### src/rtl/alu_issue_stage.sv
// ---------------------------------------------------------------------------
// alu_issue_stage
// ID/EX pipeline register feeding the ALU. Decodes a MIPS instruction word
// together with the register-file read data into ALU operands, a 4-bit ALU
// control code, a shift amount and writeback information. The result is
// registered behind a valid/ready handshake.
//
// Ports
//   clk, rst_n                 clock, synchronous active-low reset
//   in_valid / in_ready        upstream handshake (in_ready is combinational)
//   instr, rs_data, rt_data    instruction word and register operands
//   flush                      squash held and incoming instruction
//   out_valid / out_ready      downstream handshake
//   ALU_reg_1, ALU_reg_2       operand A / operand B
//   ALU_control, shamt         ALU operation code and shift amount
//   dest_reg, reg_write        writeback register index and enable
//   illegal_op                 unsupported instruction marker
// ---------------------------------------------------------------------------
module alu_issue_stage #(
    parameter int DATA_W = 32,
    parameter int CTRL_W = 4
) (
    input  logic              clk,
    input  logic              rst_n,
    input  logic              in_valid,
    output logic              in_ready,
    input  logic [31:0]       instr,
    input  logic [DATA_W-1:0] rs_data,
    input  logic [DATA_W-1:0] rt_data,
    input  logic              flush,
    output logic              out_valid,
    input  logic              out_ready,
    output logic [DATA_W-1:0] ALU_reg_1,
    output logic [DATA_W-1:0] ALU_reg_2,
    output logic [CTRL_W-1:0] ALU_control,
    output logic [4:0]        shamt,
    output logic [4:0]        dest_reg,
    output logic              reg_write,
    output logic              illegal_op
);

    localparam logic [CTRL_W-1:0] CTRL_AND = 4'b0000;
    localparam logic [CTRL_W-1:0] CTRL_OR  = 4'b0001;
    localparam logic [CTRL_W-1:0] CTRL_ADD = 4'b0010;
    localparam logic [CTRL_W-1:0] CTRL_SUB = 4'b0110;
    localparam logic [CTRL_W-1:0] CTRL_SLT = 4'b0111;
    localparam logic [CTRL_W-1:0] CTRL_NOR = 4'b1100;
    localparam logic [CTRL_W-1:0] CTRL_SLL = 4'b1111;
    localparam logic [CTRL_W-1:0] CTRL_MUL = 4'b1001;

    logic [5:0]        opcode_s;
    logic [5:0]        funct_s;
    logic [DATA_W-1:0] imm_sx_s;
    logic [DATA_W-1:0] imm_zx_s;
    logic              load_s;

    logic [DATA_W-1:0] alu_a_d,    alu_a_q;
    logic [DATA_W-1:0] alu_b_d,    alu_b_q;
    logic [CTRL_W-1:0] alu_ctrl_d, alu_ctrl_q;
    logic [4:0]        shamt_d,    shamt_q;
    logic [4:0]        dest_d,     dest_q;
    logic              rw_d,       rw_q;
    logic              ill_d,      ill_q;
    logic              valid_q;

    assign opcode_s = instr[31:26];
    assign funct_s  = instr[5:0];
    assign imm_sx_s = {{(DATA_W-16){instr[15]}}, instr[15:0]};
    assign imm_zx_s = {{(DATA_W-16){1'b0}}, instr[15:0]};

    // A held result blocks the input until downstream takes it.
    assign in_ready = !valid_q || out_ready;
    assign load_s   = in_valid && in_ready;

    // Instruction decode into the next-state ALU fields.
    always_comb begin
        alu_a_d    = rs_data;
        alu_b_d    = rt_data;
        alu_ctrl_d = CTRL_AND;
        shamt_d    = 5'd0;
        dest_d     = instr[15:11];
        rw_d       = 1'b1;
        ill_d      = 1'b0;
        case (opcode_s)
            6'h00: begin
                case (funct_s)
                    6'h20, 6'h21: alu_ctrl_d = CTRL_ADD;
                    6'h22, 6'h23: alu_ctrl_d = CTRL_SUB;
                    6'h24:        alu_ctrl_d = CTRL_AND;
                    6'h25:        alu_ctrl_d = CTRL_OR;
                    6'h27:        alu_ctrl_d = CTRL_NOR;
                    6'h2A:        alu_ctrl_d = CTRL_SLT;
                    6'h00: begin
                        alu_ctrl_d = CTRL_SLL;
                        shamt_d    = instr[10:6];
                    end
                    default:      ill_d = 1'b1;
                endcase
            end
            6'h1C: begin
                if (funct_s == 6'h02) begin
                    alu_ctrl_d = CTRL_MUL;
                end else begin
                    ill_d = 1'b1;
                end
            end
            6'h08, 6'h09: begin
                alu_ctrl_d = CTRL_ADD;
                alu_b_d    = imm_sx_s;
                dest_d     = instr[20:16];
            end
            6'h0A: begin
                alu_ctrl_d = CTRL_SLT;
                alu_b_d    = imm_sx_s;
                dest_d     = instr[20:16];
            end
            6'h0C: begin
                alu_ctrl_d = CTRL_AND;
                alu_b_d    = imm_zx_s;
                dest_d     = instr[20:16];
            end
            6'h0D: begin
                alu_ctrl_d = CTRL_OR;
                alu_b_d    = imm_zx_s;
                dest_d     = instr[20:16];
            end
            6'h23: begin
                alu_ctrl_d = CTRL_ADD;
                alu_b_d    = imm_sx_s;
                dest_d     = instr[20:16];
            end
            6'h2B: begin
                alu_ctrl_d = CTRL_ADD;
                alu_b_d    = imm_sx_s;
                dest_d     = instr[20:16];
                rw_d       = 1'b0;
            end
            6'h04: begin
                alu_ctrl_d = CTRL_SUB;
                dest_d     = instr[20:16];
                rw_d       = 1'b0;
            end
            default: ill_d = 1'b1;
        endcase
        // Unsupported encodings carry no operands and never write back.
        if (ill_d) begin
            alu_a_d    = {DATA_W{1'b0}};
            alu_b_d    = {DATA_W{1'b0}};
            alu_ctrl_d = CTRL_AND;
            shamt_d    = 5'd0;
            dest_d     = 5'd0;
            rw_d       = 1'b0;
        end else begin
            alu_a_d    = alu_a_d;
        end
    end

    // Pipeline register: reset, then flush, then load, then empty, else hold.
    always_ff @(posedge clk) begin
        if (!rst_n) begin
            valid_q    <= 1'b0;
            alu_a_q    <= {DATA_W{1'b0}};
            alu_b_q    <= {DATA_W{1'b0}};
            alu_ctrl_q <= {CTRL_W{1'b0}};
            shamt_q    <= 5'd0;
            dest_q     <= 5'd0;
            rw_q       <= 1'b0;
            ill_q      <= 1'b0;
        end else if (flush) begin
            valid_q <= 1'b0;
            rw_q    <= 1'b0;
            ill_q   <= 1'b0;
        end else if (load_s) begin
            valid_q    <= 1'b1;
            alu_a_q    <= alu_a_d;
            alu_b_q    <= alu_b_d;
            alu_ctrl_q <= alu_ctrl_d;
            shamt_q    <= shamt_d;
            dest_q     <= dest_d;
            rw_q       <= rw_d;
            ill_q      <= ill_d;
        end else if (out_ready || !valid_q) begin
            valid_q <= 1'b0;
            ill_q   <= 1'b0;
        end else begin
            valid_q <= valid_q;
        end
    end

    assign out_valid   = valid_q;
    assign ALU_reg_1   = alu_a_q;
    assign ALU_reg_2   = alu_b_q;
    assign ALU_control = alu_ctrl_q;
    assign shamt       = shamt_q;
    assign dest_reg    = dest_q;
    assign reg_write   = rw_q;
    assign illegal_op  = ill_q;

endmodule

### config.mk
export PLATFORM = asap7
export DESIGN_NAME = alu_issue_stage
export DESIGN_NICKNAME = d
export VERILOG_FILES = /design/src/rtl/alu_issue_stage.sv
export SDC_FILE = /design/constraint.sdc
export NUM_CORES = 1
export LEC_CHECK = 0
export BUFFER_PORTS_ARGS = -buffer_cell BUFx4_ASAP7_75t_R
export CAP_MARGIN = 25
export CORE_MARGIN = 1.2
export CORE_UTILIZATION = 51
export CORNER = WC
export DETAILED_ROUTE_END_ITERATION = 10
export PLACE_DENSITY = 0.86
export SKIP_LAST_GASP = 1
export SLEW_MARGIN = 20
export SYNTH_ARGS = -nofsm -noshare
export SYNTH_HDL_FRONTEND = slang
export SYNTH_SLANG_ARGS = --single-unit
### constraint.sdc
# times in ps, capacitances in fF
create_clock -name clk -period 573 [get_ports clk]
set_input_delay 57.3 -clock clk [delete_from_list [all_inputs] [get_ports clk]]
set_output_delay 57.3 -clock clk [all_outputs]
set_load 5 [all_outputs]
Yosys cells after proc, flatten, opt, wreduce, memory -nomap -nowiden

Cells that the tools add are included.

Bits in registers: 81
Output and inout bits: 82

Eq/ne operators: 18
Mux-type cells: 20
Bitwise logic cells: 2
Reduce and logical (&&, ||, !) cells: 16

Operators by type and width:

| kind                                                             | count |
|---|---|
| 32-bit 2-to-1 mux                                                | 2 |
| 32-bit one-hot mux with 2 select lines                           | 1 |
| 6-bit == test (second input constant)                            | 10 |
| 4-bit one-hot mux with 6 select lines                            | 2 |
| 6-bit by 4-bit == test with 1-bit output (second input constant) | 5 |
| 5-bit 2-to-1 mux                                                 | 5 |
| 6-bit logical NOT                                                | 2 |
| 2-bit OR reduction                                               | 5 |
| 9-bit OR reduction                                               | 1 |
| 4-bit 2-to-1 mux                                                 | 2 |
| 8-bit OR reduction                                               | 1 |
| 1-bit 2-to-1 mux                                                 | 7 |
| 6-bit by 2-bit == test with 1-bit output (second input constant) | 1 |
| 6-bit by 3-bit == test with 1-bit output (second input constant) | 1 |
| 6-bit by 5-bit == test with 1-bit output (second input constant) | 1 |
| 5-bit OR reduction                                               | 1 |
| 4-bit OR reduction                                               | 1 |
| 1-bit one-hot mux with 3 select lines                            | 1 |
| 1-bit NOT                                                        | 2 |
| 2-bit AND reduction                                              | 1 |
| 2-bit nonzero test                                               | 1 |
| 1-bit logical AND                                                | 1 |
| 1-bit logical NOT                                                | 1 |
| 1-bit logical OR                                                 | 1 |

Depth between registers and ports, before layout

Gate-level depths: netlist (run 1).

Word-level depth: 5
Depth in mapped cells: 10
Depth with buffers taken out: 7

Worst setup path after synthesis (run 1)

OpenSTA, ideal clock, no wires.

Path kind: reg2reg
From: register valid_q (netlist: out_valid)
To: register alu_a_q[28] (netlist: ALU_reg_1[28])
Arrival time: 432.5 ps
Slack: 113.2 ps
Stages on the path, launching flop included: 11
Path buffers: 4
Path through: DFFHQNx1 -> NOR2x1 -> INVx2 -> NAND2x1 -> OR2x2 -> BUFx3 -> AND2x2 -> BUFx2 -> BUFx2 -> AO32x1 -> BUFx3

Cells in the longest elaborated chain, start to end: 4

Ends and longest elaborated chain:

| what                          | line | text |
|---|---|---|
| start: declaration            | 64   | `logic valid_q;` |
| start signal: assignment      | 186  | `valid_q <= valid_q;` |
| 1-bit logical NOT             | 72   | `assign in_ready = !valid_q \|\| out_ready;` |
| 1-bit logical OR              | 72   |  |
| named net in_ready            | 26   | `output logic in_ready,` |
| 1-bit logical AND             | 73   | `assign load_s = in_valid && in_ready;` |
| 2-bit AND reduction (no line) | -    |  |
| end signal: assignment        | 162  | `alu_a_q <= {DATA_W{1'b0}};` |
| end signal: assignment        | 175  | `alu_a_q <= alu_a_d;` |
| end: declaration              | 57   | `logic [DATA_W-1:0] alu_a_d, alu_a_q;` |

The timed path passes the listed nets, and every way through them passes these cells.
A chain may end at the register's enable or synchronous reset.

Worst setup path in the final report (run 1)

From: register valid_q (netlist: out_valid)
To: register alu_b_q[7] (netlist: ALU_reg_2[7])

Cells in the longest elaborated chain, start to end: 4

Ends and longest elaborated chain:

| what                          | line | text |
|---|---|---|
| 1-bit logical NOT             | 72   |  |
| 1-bit logical OR              | 72   |  |
| 1-bit logical AND             | 73   |  |
| 2-bit AND reduction (no line) | -    |  |
| end signal: assignment        | 163  | `alu_b_q <= {DATA_W{1'b0}};` |
| end signal: assignment        | 176  | `alu_b_q <= alu_b_d;` |
| end: declaration              | 58   | `logic [DATA_W-1:0] alu_b_d, alu_b_q;` |

Every way passes these cells.

==> metrics.csv, run 1 <==
stage,metric,value,unit
power_and_ir_drop,internal portion of total power,0.206,mW
setup_path,cells along the critical path,NOR2x1 > INVx2 > NAND2x1 > OR2x2 > AND2x2 > BUFx2 > AO32x1,
timing,worst setup skew after layout,5.13,ps
floorplanning,Std-Cell Rows,40,
cells_and_area,net count of the finished layout,696,
cts,total of hold buffers inserted after clock tree synthesis,0,
floorplanning,die span in y,13.4,µm
setup_path,element type at the critical path end,register,
cts,number of clock sinks,81,
global_route,total congestion overflow after global routing,0,
setup_path,critical register-to-register path endpoint,ALU_reg_2[7],
run_status,run status,"finished, final reports clean",
detailed_routing,number of design rule violations left after detail routing,0,
detailed_routing,Total Routed Length,1330,µm
floorplanning,number of primary I/O pins,183,
detailed_routing,iteration-0 DRC count of the detailed router,126,
floorplanning,full die area,178,µm²
cts,clock buffer count from CTS,9,
setup_path,Top delay family on crit path,simple AND/OR/NAND/NOR gates,
timing,setup repair after global routing missed its margin,false,
yosys,synthesized cell area,61.2,µm²
global_route,wire length of the first global-routing pass,2070,µm
hold_path,Hold Crit Start,rs_data[31],
yosys,"Primary FF master, synth",DFFHQNx1_ASAP7_75t_R,
detailed_routing,highest routed layer,M5,
setup_path,largest stage delay on the critical path,96,ps
cts,worst-case clock buffer depth,2,
cells_and_area,area growth from synthesis to layout,20.5,%
setup_path,R2R cell count,7,
yosys,number of nets produced by synthesis,611,
yosys,Cell variety after synth,29,
cts,TritonCTS clock tree,done,
detailed_routing,average wire length per cell after detail routing,1.95,µm
power_and_ir_drop,switching share of power,24.4,%
cts,latest clock arrival within the worst-skew pair,91,ps
yosys,synthesis-stage register bit count,81,
detailed_routing,total via count after detailed routing,4558,
yosys,dominant cells by area after synthesis,"DFFHQNx1_ASAP7_75t_R 39%, AO32x1_ASAP7_75t_R 13%, BUFx3_ASAP7_75t_R 10%, INVx1_ASAP7_75t_R 7.0%, AO21x1_ASAP7_75t_R 6.2%",
floorplanning,Initial Util,51.9,%
cells_and_area,number of diodes added for antenna fixing,0,
detailed_routing,remaining number of nets flagged by the antenna check after routing,0,
global_route,total track usage,8.95,%
yosys,list of most frequent post-synthesis cells,"98 x INVx1_ASAP7_75t_R, 81 x DFFHQNx1_ASAP7_75t_R, 70 x BUFx3_ASAP7_75t_R",
detailed_routing,routed wl M4,143,µm
setup_path,required time of the critical path,644,ps
timing,maximum clock frequency,2.13,GHz
setup_path,crit path kind,register to register,
detailed_routing,M2 Wirelength,492,µm
timing,worst path setup slack after routing,103,ps
power_and_ir_drop,power share of the sequential group,49.4,%
placement,# placed instances,664,
yosys,warning count from the yosys run,1,
placement,Post-Place Worst Slack,100,ps
placement,detailed-placement wirelength estimate,1040,µm
yosys,count of mapped cells out of synthesis,510,
yosys,sequential cell area fraction in the yosys report,38.6,%
detailed_routing,via/cell ratio,6.70,
cells_and_area,non-filler instance count after layout,680,
detailed_routing,first drt pass iteration count,4,
power_and_ir_drop,Leak,1110,nW
timing,Period minus WS final,470,ps
power_and_ir_drop,IR Drop Worst-Case VDD,2610,µV
setup_path,launching point of the worst reg2reg path,out_valid,
hold_path,class of the worst hold path,input pin to register,
hold_path,hold endpoint,ALU_reg_1[31],
yosys,syn avg cell area,0.120,µm²
power_and_ir_drop,combinational group share of total power,17.4,%
detailed_routing,total M3 wirelength after detailed routing,592,µm
timing,relative slew slack,37.1,%
timing,Least-Margin Pin Slew,201,ps
setup_path,maximum fanout along the worst path,28,
cts,clock-pin slew reported for the worst setup and hold paths after clock tree synthesis,39,ps
placement,I/O Buffers,177,
setup_path,"reg-to-reg slack, setup",103,ps
global_route,maximum number of pins on one net before global-route repair,72,
setup_path,"Data arrival, critical path",540,ps
floorplanning,placeable core region,118,µm²
timing,count of final hold-check violations,0,
yosys,library cell occupying the most area in the post-synthesis netlist,DFFHQNx1_ASAP7_75t_R,
power_and_ir_drop,total power per unit cell area,3720,nW/µm²
yosys,asr flop ratio synth,0,%
timing,final period utilization,81.9,%
setup_path,Critical Path Slowest Stage Cell,AND2x2_ASAP7_75t_R,
cells_and_area,share of layout cells above drive strength 1,41.2,%
setup_path,type of origin of the critical path,register,
job,maximum capacitance violations,0,
yosys,library cell with the highest instance count after synthesis,INVx1_ASAP7_75t_R,
cts,number of levels the H-tree was split into,3,
timing,Post-Route Setup TNS,0,ps
cts,post-CTS setup-driven buffer insertion count,0,
placement,last weighted congestion value of the routability-driven placer,0.519,
cts,quantity of gates resized following cts,0,
setup_path,Critical path buffers and inverters,2,
timing,number of max-slew violations in the final report,0,
cts,Clock Tree Root,BUFx4_ASAP7_75t_R,
power_and_ir_drop,proportion of power drawn by the clock network,33.3,%
power_and_ir_drop,P_sw,0.0669,mW
hold_path,Hold Path Depth,2,
floorplanning,Horiz. Die Dim,13.4,µm
global_route,via count of the first global-routing pass,4318,
yosys,share of the synthesized area in the top cell type,38.6,%
timing,final setup violation count,0,
stage by stage:
stage          utilization [%]  power, mW  cell area, µm²  hold slack (ps)
2_1_floorplan                -      0.175            61.2             72.2
3_3_place_gp              60.9      0.188            71.7             93.4
3_5_place_dp              60.9      0.188            71.7             94.5
4_1_cts                   62.5      0.276            73.7             4.95
5_1_grt                   62.5      0.281            73.7            0.249
6_report                  62.5      0.274            73.7             8.20
cells by family after synthesis:
kind of cell / synth area share, %
buf+inv: 24.1
compound gates: 25.1
flops: 38.6
simple gates: 12.2
layout make-up:
class | count | area (µm²)
timing repair buffer | 183 | 18.6
sequential | 81 | 23.6
fill | 626 | 44.1
tap | 80 | 2.33
inverter | 99 | 4.34
multi-input combinational | 221 | 22.8
clock buffer | 13 | 1.75
clock inverter | 3 | 0.219
layout by cell type, fill, tap and decap left out, types with 4 or more instances in the layout:
cell and n:
AND2x2_ASAP7_75t_R 31, AND3x1_ASAP7_75t_R 10, AO21x1_ASAP7_75t_R 43, AO22x1_ASAP7_75t_R 8, AO32x1_ASAP7_75t_R 69, BUFx2_ASAP7_75t_R 6
BUFx4_ASAP7_75t_R 186, DFFHQNx1_ASAP7_75t_R 81, INVx1_ASAP7_75t_R 98, NAND2x1_ASAP7_75t_R 4, NOR2x1_ASAP7_75t_R 13, OA21x2_ASAP7_75t_R 7
OAI21x1_ASAP7_75t_R 5, OR3x1_ASAP7_75t_R 6, OR4x1_ASAP7_75t_R 4
worst register-to-register path: stages, from the launching register on:
cell	delay, ps
DFFHQNx1_ASAP7_75t_R	89
NOR2x1_ASAP7_75t_R	32
INVx2_ASAP7_75t_R	22
NAND2x1_ASAP7_75t_R	29
OR2x2_ASAP7_75t_R	57
AND2x2_ASAP7_75t_R	96
BUFx2_ASAP7_75t_R	75
AO32x1_ASAP7_75t_R	50
power by group through the flow:
stage,Sequential [mW],Combinational (mW),Clock (mW)
floorplan,0.141,0.0346,0
global placement,0.141,0.0470,0
detailed placement,0.141,0.0476,0
CTS,0.135,0.0477,0.0927
global route,0.135,0.0497,0.0961
finish,0.135,0.0476,0.0912
how the worst max path moves through the flow:
stage | depth (start not counted) | endpoint | slack (ps) | from
final | 7 | ALU_reg_2[7] | 103 | out_valid
after global routing | 7 | ALU_reg_1[23] | 79 | out_valid
after CTS | 7 | ALU_reg_1[23] | 102 | out_valid
after detailed placement | 8 | ALU_reg_2[7] | 100 | out_ready
after global placement | 8 | ALU_reg_2[3] | 106 | out_ready
after floorplan | 10 | ALU_reg_1[28] | 113 | out_valid
per-layer routing:
layer,track usage (%),up-vias
M6,0,0
M7,0,-
M2,19.9,2282
M3,16.5,350
M5,4.59,0
M4,3.13,94
M1,-,1832
No activity file was read; power rests on OpenSTA's default activity.
==> run 2: changes to the inputs <==
==> constraint.sdc (replaced) <==
# times in ps, capacitances in fF
create_clock -name clk -period 460 [get_ports clk]
set_input_delay 46 -clock clk [delete_from_list [all_inputs] [get_ports clk]]
set_output_delay 46 -clock clk [all_outputs]
set_load 5 [all_outputs]
==> metrics.csv, run 2 (synthesis gave the netlist of run 1 again) <==
stage,metric,value,unit,change
run_status,run status,"finished, final reports clean",,
cts,quantity of gates resized following cts,0,,unchanged
setup_path,launching point of the worst reg2reg path,out_valid,,
cts,Clock Tree Root,BUFx4_ASAP7_75t_R,,
floorplanning,die span in y,13.4,µm,unchanged
cells_and_area,Layout Utilization,64.6,%,+2.0 points
power_and_ir_drop,IR Drop Worst-Case VDD,3200,µV,+23%
cells_and_area,total non-filler cell area in the finished layout,76.1,µm²,+3.2%
cells_and_area,non-filler instance count after layout,717,,+5.4%
timing,number of max-slew violations in the final report,0,,unchanged
detailed_routing,total via count after detailed routing,4819,,+5.7%
setup_path,required time of the critical path,529,ps,-115 ps
detailed_routing,M2 Wirelength,502,µm,+2.0%
cts,worst-case clock buffer depth,2,,unchanged
timing,setup repair after global routing missed its margin,false,,
timing,maximum clock frequency,2.37,GHz,+11%
cts,number of clock sinks,81,,unchanged
placement,I/O Buffers,177,,unchanged
floorplanning,number of primary I/O pins,183,,unchanged
cells_and_area,area of the multi-input gates,22.8,µm²,unchanged
cells_and_area,share of layout cells above drive strength 1,44.6,%,+3.4 points
placement,# placed instances,668,,+0.60%
timing,Period minus WS final,423,ps,-46.8 ps
placement,last weighted congestion value of the routability-driven placer,0.518,,-0.15%
setup_path,maximum fanout along the worst path,26,,-7.1%
setup_path,"reg-to-reg slack, setup",37,ps,-66 ps
hold_path,Hold Path Depth,2,,unchanged
setup_path,timing startpoint of the critical path,out_valid,,
placement,detailed-placement wirelength estimate,1060,µm,+2.2%
placement,post-placement cell area,72.1,µm²,+0.49%
floorplanning,Initial Util,51.9,%,unchanged
setup_path,crit path kind,register to register,,
global_route,total congestion overflow after global routing,0,,unchanged
detailed_routing,routed wl M4,155,µm,+8.4%
setup_path,element type at the critical path end,register,,
cells_and_area,register cell area after layout,23.6,µm²,unchanged
timing,Post-Route Setup TNS,0,ps,unchanged
power_and_ir_drop,total power per unit cell area,4290,nW/µm²,+15%
power_and_ir_drop,Leak,1140,nW,+2.6%
cts,clock buffer count from CTS,9,,unchanged
timing,minimum hold slack,10.8,ps,+2.57 ps
timing,relative slew slack,43.6,%,+6.5 points
global_route,wire length of the first global-routing pass,2200,µm,+6.0%
global_route,via count of the first global-routing pass,4597,,+6.5%
cts,total of hold buffers inserted after clock tree synthesis,34,,+34
setup_path,type of origin of the critical path,register,,
hold_path,class of the worst hold path,input pin to register,,
cts,clock-pin slew reported for the worst setup and hold paths after clock tree synthesis,35,ps,-4 ps
detailed_routing,total M3 wirelength after detailed routing,655,µm,+11%
timing,worst setup skew after layout,5.35,ps,+0.217 ps
cells_and_area,number of diodes added for antenna fixing,0,,unchanged
detailed_routing,average wire length per cell after detail routing,1.98,µm,+1.1%
cts,latest clock arrival within the worst-skew pair,90,ps,about the same
job,maximum capacitance violations,0,,unchanged
detailed_routing,iteration-0 DRC count of the detailed router,127,,+0.79%
detailed_routing,remaining number of nets flagged by the antenna check after routing,0,,unchanged
detailed_routing,via/cell ratio,6.72,,+0.27%
floorplanning,placeable core region,118,µm²,unchanged
detailed_routing,number of design rule violations left after detail routing,0,,unchanged
setup_path,end point of the critical path,ALU_reg_2[12],,
timing,final setup violation count,0,,unchanged
timing,Least-Margin Pin Slew,180,ps,-20.8 ps
cts,number of levels the H-tree was split into,3,,unchanged
setup_path,"Data arrival, critical path",491,ps,-49 ps
cells_and_area,most common library cell in the layout ignoring fill and taps,BUFx4_ASAP7_75t_R,,
floorplanning,Std-Cell Rows,40,,unchanged
detailed_routing,first drt pass iteration count,4,,unchanged
setup_path,critical register-to-register path endpoint,ALU_reg_2[12],,
timing,count of final hold-check violations,0,,unchanged
cells_and_area,area growth from synthesis to layout,24.4,%,
floorplanning,full die area,178,µm²,unchanged
detailed_routing,highest routed layer,M5,,
setup_path,R2R cell count,7,,unchanged
floorplanning,Horiz. Die Dim,13.4,µm,unchanged
cts,post-CTS setup-driven buffer insertion count,0,,unchanged
cells_and_area,highest-count cells in the layout ignoring fill and taps,"186 x BUFx4_ASAP7_75t_R, 98 x INVx1_ASAP7_75t_R, 81 x DFFHQNx1_ASAP7_75t_R",,
cts,TritonCTS clock tree,done,,
cells_and_area,net count of the finished layout,734,,+5.5%
detailed_routing,Total Routed Length,1420,µm,+6.6%
cells_and_area,filler cell count,608,,-2.9%
timing,final period utilization,91.9,%,+10 points
global_route,total track usage,9.48,%,+0.54 points
global_route,maximum number of pins on one net before global-route repair,72,,unchanged
run 2: area by class of cell:
| class | instances | area share (%) |
|---|---|---|
| multi-input cells | 221 | 30.0 |
| flip-flops and latches | 81 | 31.1 |
| well taps | 80 | 3.07 |
| clock inverters | 2 | 0.192 |
| clock buffers | 13 | 1.82 |
| repair buffers | 221 | 28.1 |
| inverters | 99 | 5.71 |
run 2: report_power, final:
group          total, mW  leakage [nW]  switching [mW]  internal [mW]
registers          0.169           205        0.000790          0.168
clock network     0.0940          25.0          0.0515         0.0424
logic             0.0639           906          0.0290         0.0340
total              0.327          1140          0.0813          0.244
run 2: worst min-delay path by stage:
stage	endpoint	slack, ps	from
2_1_floorplan	illegal_op	61	flush
3_3_place_gp	illegal_op	93	illegal_op
3_5_place_dp	ALU_reg_1[2]	94	ALU_reg_1[2]
4_1_cts	shamt[3]	8	rst_n
5_1_grt	shamt[3]	4	rst_n
6_report	shamt[1]	11	rst_n
run 2: per-stage QoR:
step                      setup WS (ps)  total power, mW
after floorplan                   0.176            0.218
after global placement             20.8            0.234
after detailed placement           16.1            0.235
after CTS                          42.5            0.328
after global routing               21.7            0.336
final                              37.3            0.327
run 2: layer usage:
metal | GRT usage, % | vias up
M1 | - | 1907
M2 | 20.3 | 2438
M3 | 18.2 | 372
M4 | 3.06 | 102
M5 | 5.00 | 0
M6 | 0 | 0
M7 | 0 | -
run 2: critical path: stages (launching register included):
cell	delay (ps)
DFFHQNx1_ASAP7_75t_R	90
NOR2x1_ASAP7_75t_R	32
INVx2_ASAP7_75t_R	22
NAND2x1_ASAP7_75t_R	29
OR2x2_ASAP7_75t_R	37
AND2x2_ASAP7_75t_R	56
BUFx3_ASAP7_75t_R	69
AO32x1_ASAP7_75t_R	55
==> run 3: changes to the inputs <==
--- a/config.mk
+++ b/config.mk
@@ -5,11 +5,13 @@
 export SDC_FILE = /design/constraint.sdc
 export NUM_CORES = 1
 export LEC_CHECK = 0
+export ABC_AREA = 1
 export BUFFER_PORTS_ARGS = -buffer_cell BUFx4_ASAP7_75t_R
 export CAP_MARGIN = 25
 export CORE_MARGIN = 1.2
-export CORE_UTILIZATION = 51
+export CORE_UTILIZATION = 54
 export CORNER = WC
+export CTS_CLUSTER_SIZE = 16
 export DETAILED_ROUTE_END_ITERATION = 10
 export PLACE_DENSITY = 0.86
 export SKIP_LAST_GASP = 1
==> metrics.csv, run 3 <==
stage,metric,value,unit,change
cells_and_area,highest-count cells in the layout ignoring fill and taps,"186 x BUFx4_ASAP7_75t_R, 130 x INVx1_ASAP7_75t_R, 95 x NAND2x1_ASAP7_75t_R",,
cts,number of levels the H-tree was split into,3,,unchanged
detailed_routing,routed wl M4,170,µm,+9.7%
timing,final period utilization,95.0,%,+3.1 points
yosys,synthesis-stage register bit count,81,,unchanged
detailed_routing,iteration-0 DRC count of the detailed router,68,,-46%
cts,clock buffer count from CTS,9,,unchanged
floorplanning,die span in y,15.0,µm,+12%
setup_path,timing startpoint of the critical path,out_valid,,
yosys,asr flop ratio synth,0,%,unchanged
detailed_routing,remaining number of nets flagged by the antenna check after routing,0,,unchanged
detailed_routing,first drt pass iteration count,3,,-1
yosys,number of nets produced by synthesis,713,,+17%
yosys,library cell occupying the most area in the post-synthesis netlist,DFFHQNx1_ASAP7_75t_R,,
yosys,share of the synthesized area in the top cell type,27.7,%,-11 points
placement,I/O Buffers,177,,unchanged
setup_path,crit path kind,register to register,,
yosys,synthesized cell area,85.2,µm²,+39%
hold_path,class of the worst hold path,input pin to register,,
timing,setup repair after global routing missed its margin,false,,
yosys,count of mapped cells out of synthesis,612,,+20%
timing,Period minus WS final,437,ps,+14.2 ps
cells_and_area,area growth from synthesis to layout,26.4,%,
cts,TritonCTS clock tree,done,,
timing,Post-Route Setup TNS,0,ps,unchanged
yosys,Cell variety after synth,27,,-6.9%
global_route,total congestion overflow after global routing,0,,unchanged
floorplanning,number of primary I/O pins,183,,unchanged
timing,worst setup skew after layout,5.78,ps,+0.425 ps
cells_and_area,net count of the finished layout,920,,+25%
cts,latest clock arrival within the worst-skew pair,92,ps,+2 ps
timing,maximum clock frequency,2.29,GHz,-3.2%
hold_path,Hold Crit Start,flush,,
power_and_ir_drop,total power per unit cell area,3370,nW/µm²,-21%
power_and_ir_drop,Leak,1400,nW,+23%
detailed_routing,Total Routed Length,1720,µm,+22%
global_route,wire length of the first global-routing pass,2870,µm,+31%
yosys,list of most frequent post-synthesis cells,"131 x INVx1_ASAP7_75t_R, 95 x NAND2x1_ASAP7_75t_R, 81 x DFFHQNx1_ASAP7_75t_R",,
setup_path,"Data arrival, critical path",522,ps,+30 ps
global_route,total track usage,9.81,%,+0.33 points
floorplanning,Horiz. Die Dim,15.0,µm,+12%
yosys,dominant cells by area after synthesis,"DFFHQNx1_ASAP7_75t_R 28%, NAND3x2_ASAP7_75t_R 24%, AOI21x1_ASAP7_75t_R 9.9%, NAND2x1_ASAP7_75t_R 9.8%, INVx1_ASAP7_75t_R 6.7%",,
placement,last weighted congestion value of the routability-driven placer,0.555,,+7.1%
yosys,warning count from the yosys run,1,,unchanged
yosys,library cell with the highest instance count after synthesis,INVx1_ASAP7_75t_R,,
timing,number of max-slew violations in the final report,0,,unchanged
detailed_routing,M2 Wirelength,642,µm,+28%
setup_path,required time of the critical path,545,ps,+16 ps
floorplanning,full die area,224,µm²,+26%
setup_path,element type at the critical path end,register,,
detailed_routing,number of design rule violations left after detail routing,0,,unchanged
cells_and_area,filler cell count,691,,+14%
detailed_routing,via/cell ratio,6.14,,-8.7%
run_status,run status,"finished, final reports clean",,
yosys,sequential cell area fraction in the yosys report,27.7,%,-11 points
cts,number of clock sinks,81,,unchanged
power_and_ir_drop,IR Drop Worst-Case VDD,1540,µV,-52%
setup_path,maximum fanout along the worst path,16,,-38%
floorplanning,placeable core region,152,µm²,+29%
cts,Clock Tree Root,BUFx4_ASAP7_75t_R,,
yosys,syn avg cell area,0.139,µm²,+16%
cells_and_area,share of layout cells above drive strength 1,43.7,%,-0.93 points
global_route,maximum number of pins on one net before global-route repair,49,,-32%
cells_and_area,Layout Utilization,71.1,%,+6.5 points
detailed_routing,total M3 wirelength after detailed routing,820,µm,+25%
cts,worst-case clock buffer depth,2,,unchanged
setup_path,cells along the critical path,NOR2x1 > INVx2 > NAND2x1 > NOR2x2 > BUFx6f > BUFx5 > NAND3x2 > AOI21x1,,
detailed_routing,average wire length per cell after detail routing,1.89,µm,-4.1%
setup_path,Critical path buffers and inverters,3,,+1
timing,Least-Margin Pin Slew,181,ps,+0.613 ps
global_route,via count of the first global-routing pass,5832,,+27%
job,maximum capacitance violations,0,,unchanged
cells_and_area,most common library cell in the layout ignoring fill and taps,BUFx4_ASAP7_75t_R,,
setup_path,Top delay family on crit path,simple AND/OR/NAND/NOR gates,,
setup_path,Critical Path Slowest Stage Cell,DFFHQNx1_ASAP7_75t_R,,
timing,relative slew slack,43.4,%,-0.19 points
yosys,"Primary FF master, synth",DFFHQNx1_ASAP7_75t_R,,
cells_and_area,number of diodes added for antenna fixing,0,,unchanged
setup_path,type of origin of the critical path,register,,
setup_path,launching point of the worst reg2reg path,out_valid,,
cts,clock-pin slew reported for the worst setup and hold paths after clock tree synthesis,35,ps,about the same
setup_path,largest stage delay on the critical path,91,ps,about the same
timing,final setup violation count,0,,unchanged
detailed_routing,total via count after detailed routing,5585,,+16%
timing,count of final hold-check violations,0,,unchanged
floorplanning,Initial Util,56.2,%,+4.3 points
floorplanning,Std-Cell Rows,45,,+13%
placement,detailed-placement wirelength estimate,1370,µm,+29%
## run 3: cell count changes in the layout (fill, tap and decap cells not counted), moves of 7 or more
cell | previous run | this run
BUFx6f_ASAP7_75t_R | 1 | 16
INVx1_ASAP7_75t_R | 98 | 130
NAND2x1_ASAP7_75t_R | 4 | 95
AND2x2_ASAP7_75t_R | 31 | 6
AOI21x1_ASAP7_75t_R | 3 | 72
NAND3x2_ASAP7_75t_R | 0 | 71
AO21x1_ASAP7_75t_R | 43 | 7
AO32x1_ASAP7_75t_R | 69 | 0
AO22x1_ASAP7_75t_R | 8 | 0
NOR2x2_ASAP7_75t_R | 0 | 7
OAI21x1_ASAP7_75t_R | 5 | 46
## run 3: layer usage
layer	vias to the layer above	track usage [%]	share of wire, %
M7	-	0	0
M6	0	0	0
M5	0	3.59	5.2
M4	84	3.93	9.9
M3	316	19.1	48
M2	2943	21.3	37
M1	2242	-	-
## run 3: layout make-up
cell class | count | area [µm²] | share of cell area (%)
timing repair buffer | 239 | 23.9 | 22.1
inverter | 136 | 6.11 | 5.67
multi-input combinational | 352 | 50.4 | 46.7
tap | 90 | 2.62 | 2.44
sequential | 81 | 23.6 | 21.9
clock buffer | 11 | 1.11 | 1.03
clock inverter | 1 | 0.0729 | 0.0677
## run 3: path summary, 6_finish.rpt
kind / endpoint / slack, ps / cells past startpoint
worst min-delay path: illegal_op / 9 / 3
worst max register to register: ALU_reg_1[30] / 23 / 8
worst max-delay path: ALU_reg_1[30] / 23 / 8
worst min register to register: ALU_control[1] / 91 / 1
## run 3: logic make-up after synthesis
kind of cell	after synthesis	synth area share (%)
AO/OA/AOI/OAI	137	18.7
flip-flops	81	27.7
buffers and inverters	179	13.2
AND/OR/NAND/NOR	215	40.4
## run 3: what timing repair did
action | 4_1_cts | 5_1_grt
resized for setup | 0 | 0
setup buffers | 0 | 0
hold endpoints to repair | 31 | 3
hold buffers | 31 | 3
## run 3: report_power, final
group	internal (mW)	switching, mW
Sequential	0.168	0.00110
Combinational	0.0411	0.0666
Clock	0.0331	0.0517
## run 3: worst reg2reg max path: stages (launching register included)
cell and delay, ps:
DFFHQNx1_ASAP7_75t_R 91, NOR2x1_ASAP7_75t_R 35, INVx2_ASAP7_75t_R 18, NAND2x1_ASAP7_75t_R 45
NOR2x2_ASAP7_75t_R 40, BUFx6f_ASAP7_75t_R 51, BUFx5_ASAP7_75t_R 82, NAND3x2_ASAP7_75t_R 49
AOI21x1_ASAP7_75t_R 19
## run 3: through the flow
stage	instance area (µm²)	worst slack (ps)	hold WS [ps]	instances	power, mW
floorplan	85.2	32.9	58.2	612	0.251
finish	108	23.1	9.30	910	0.363
global route	108	11.6	2.29	910	0.374
global placement	104	22.3	89.5	864	0.281
detailed placement	104	15.6	88.6	864	0.282
CTS	108	25.0	0.439	907	0.365
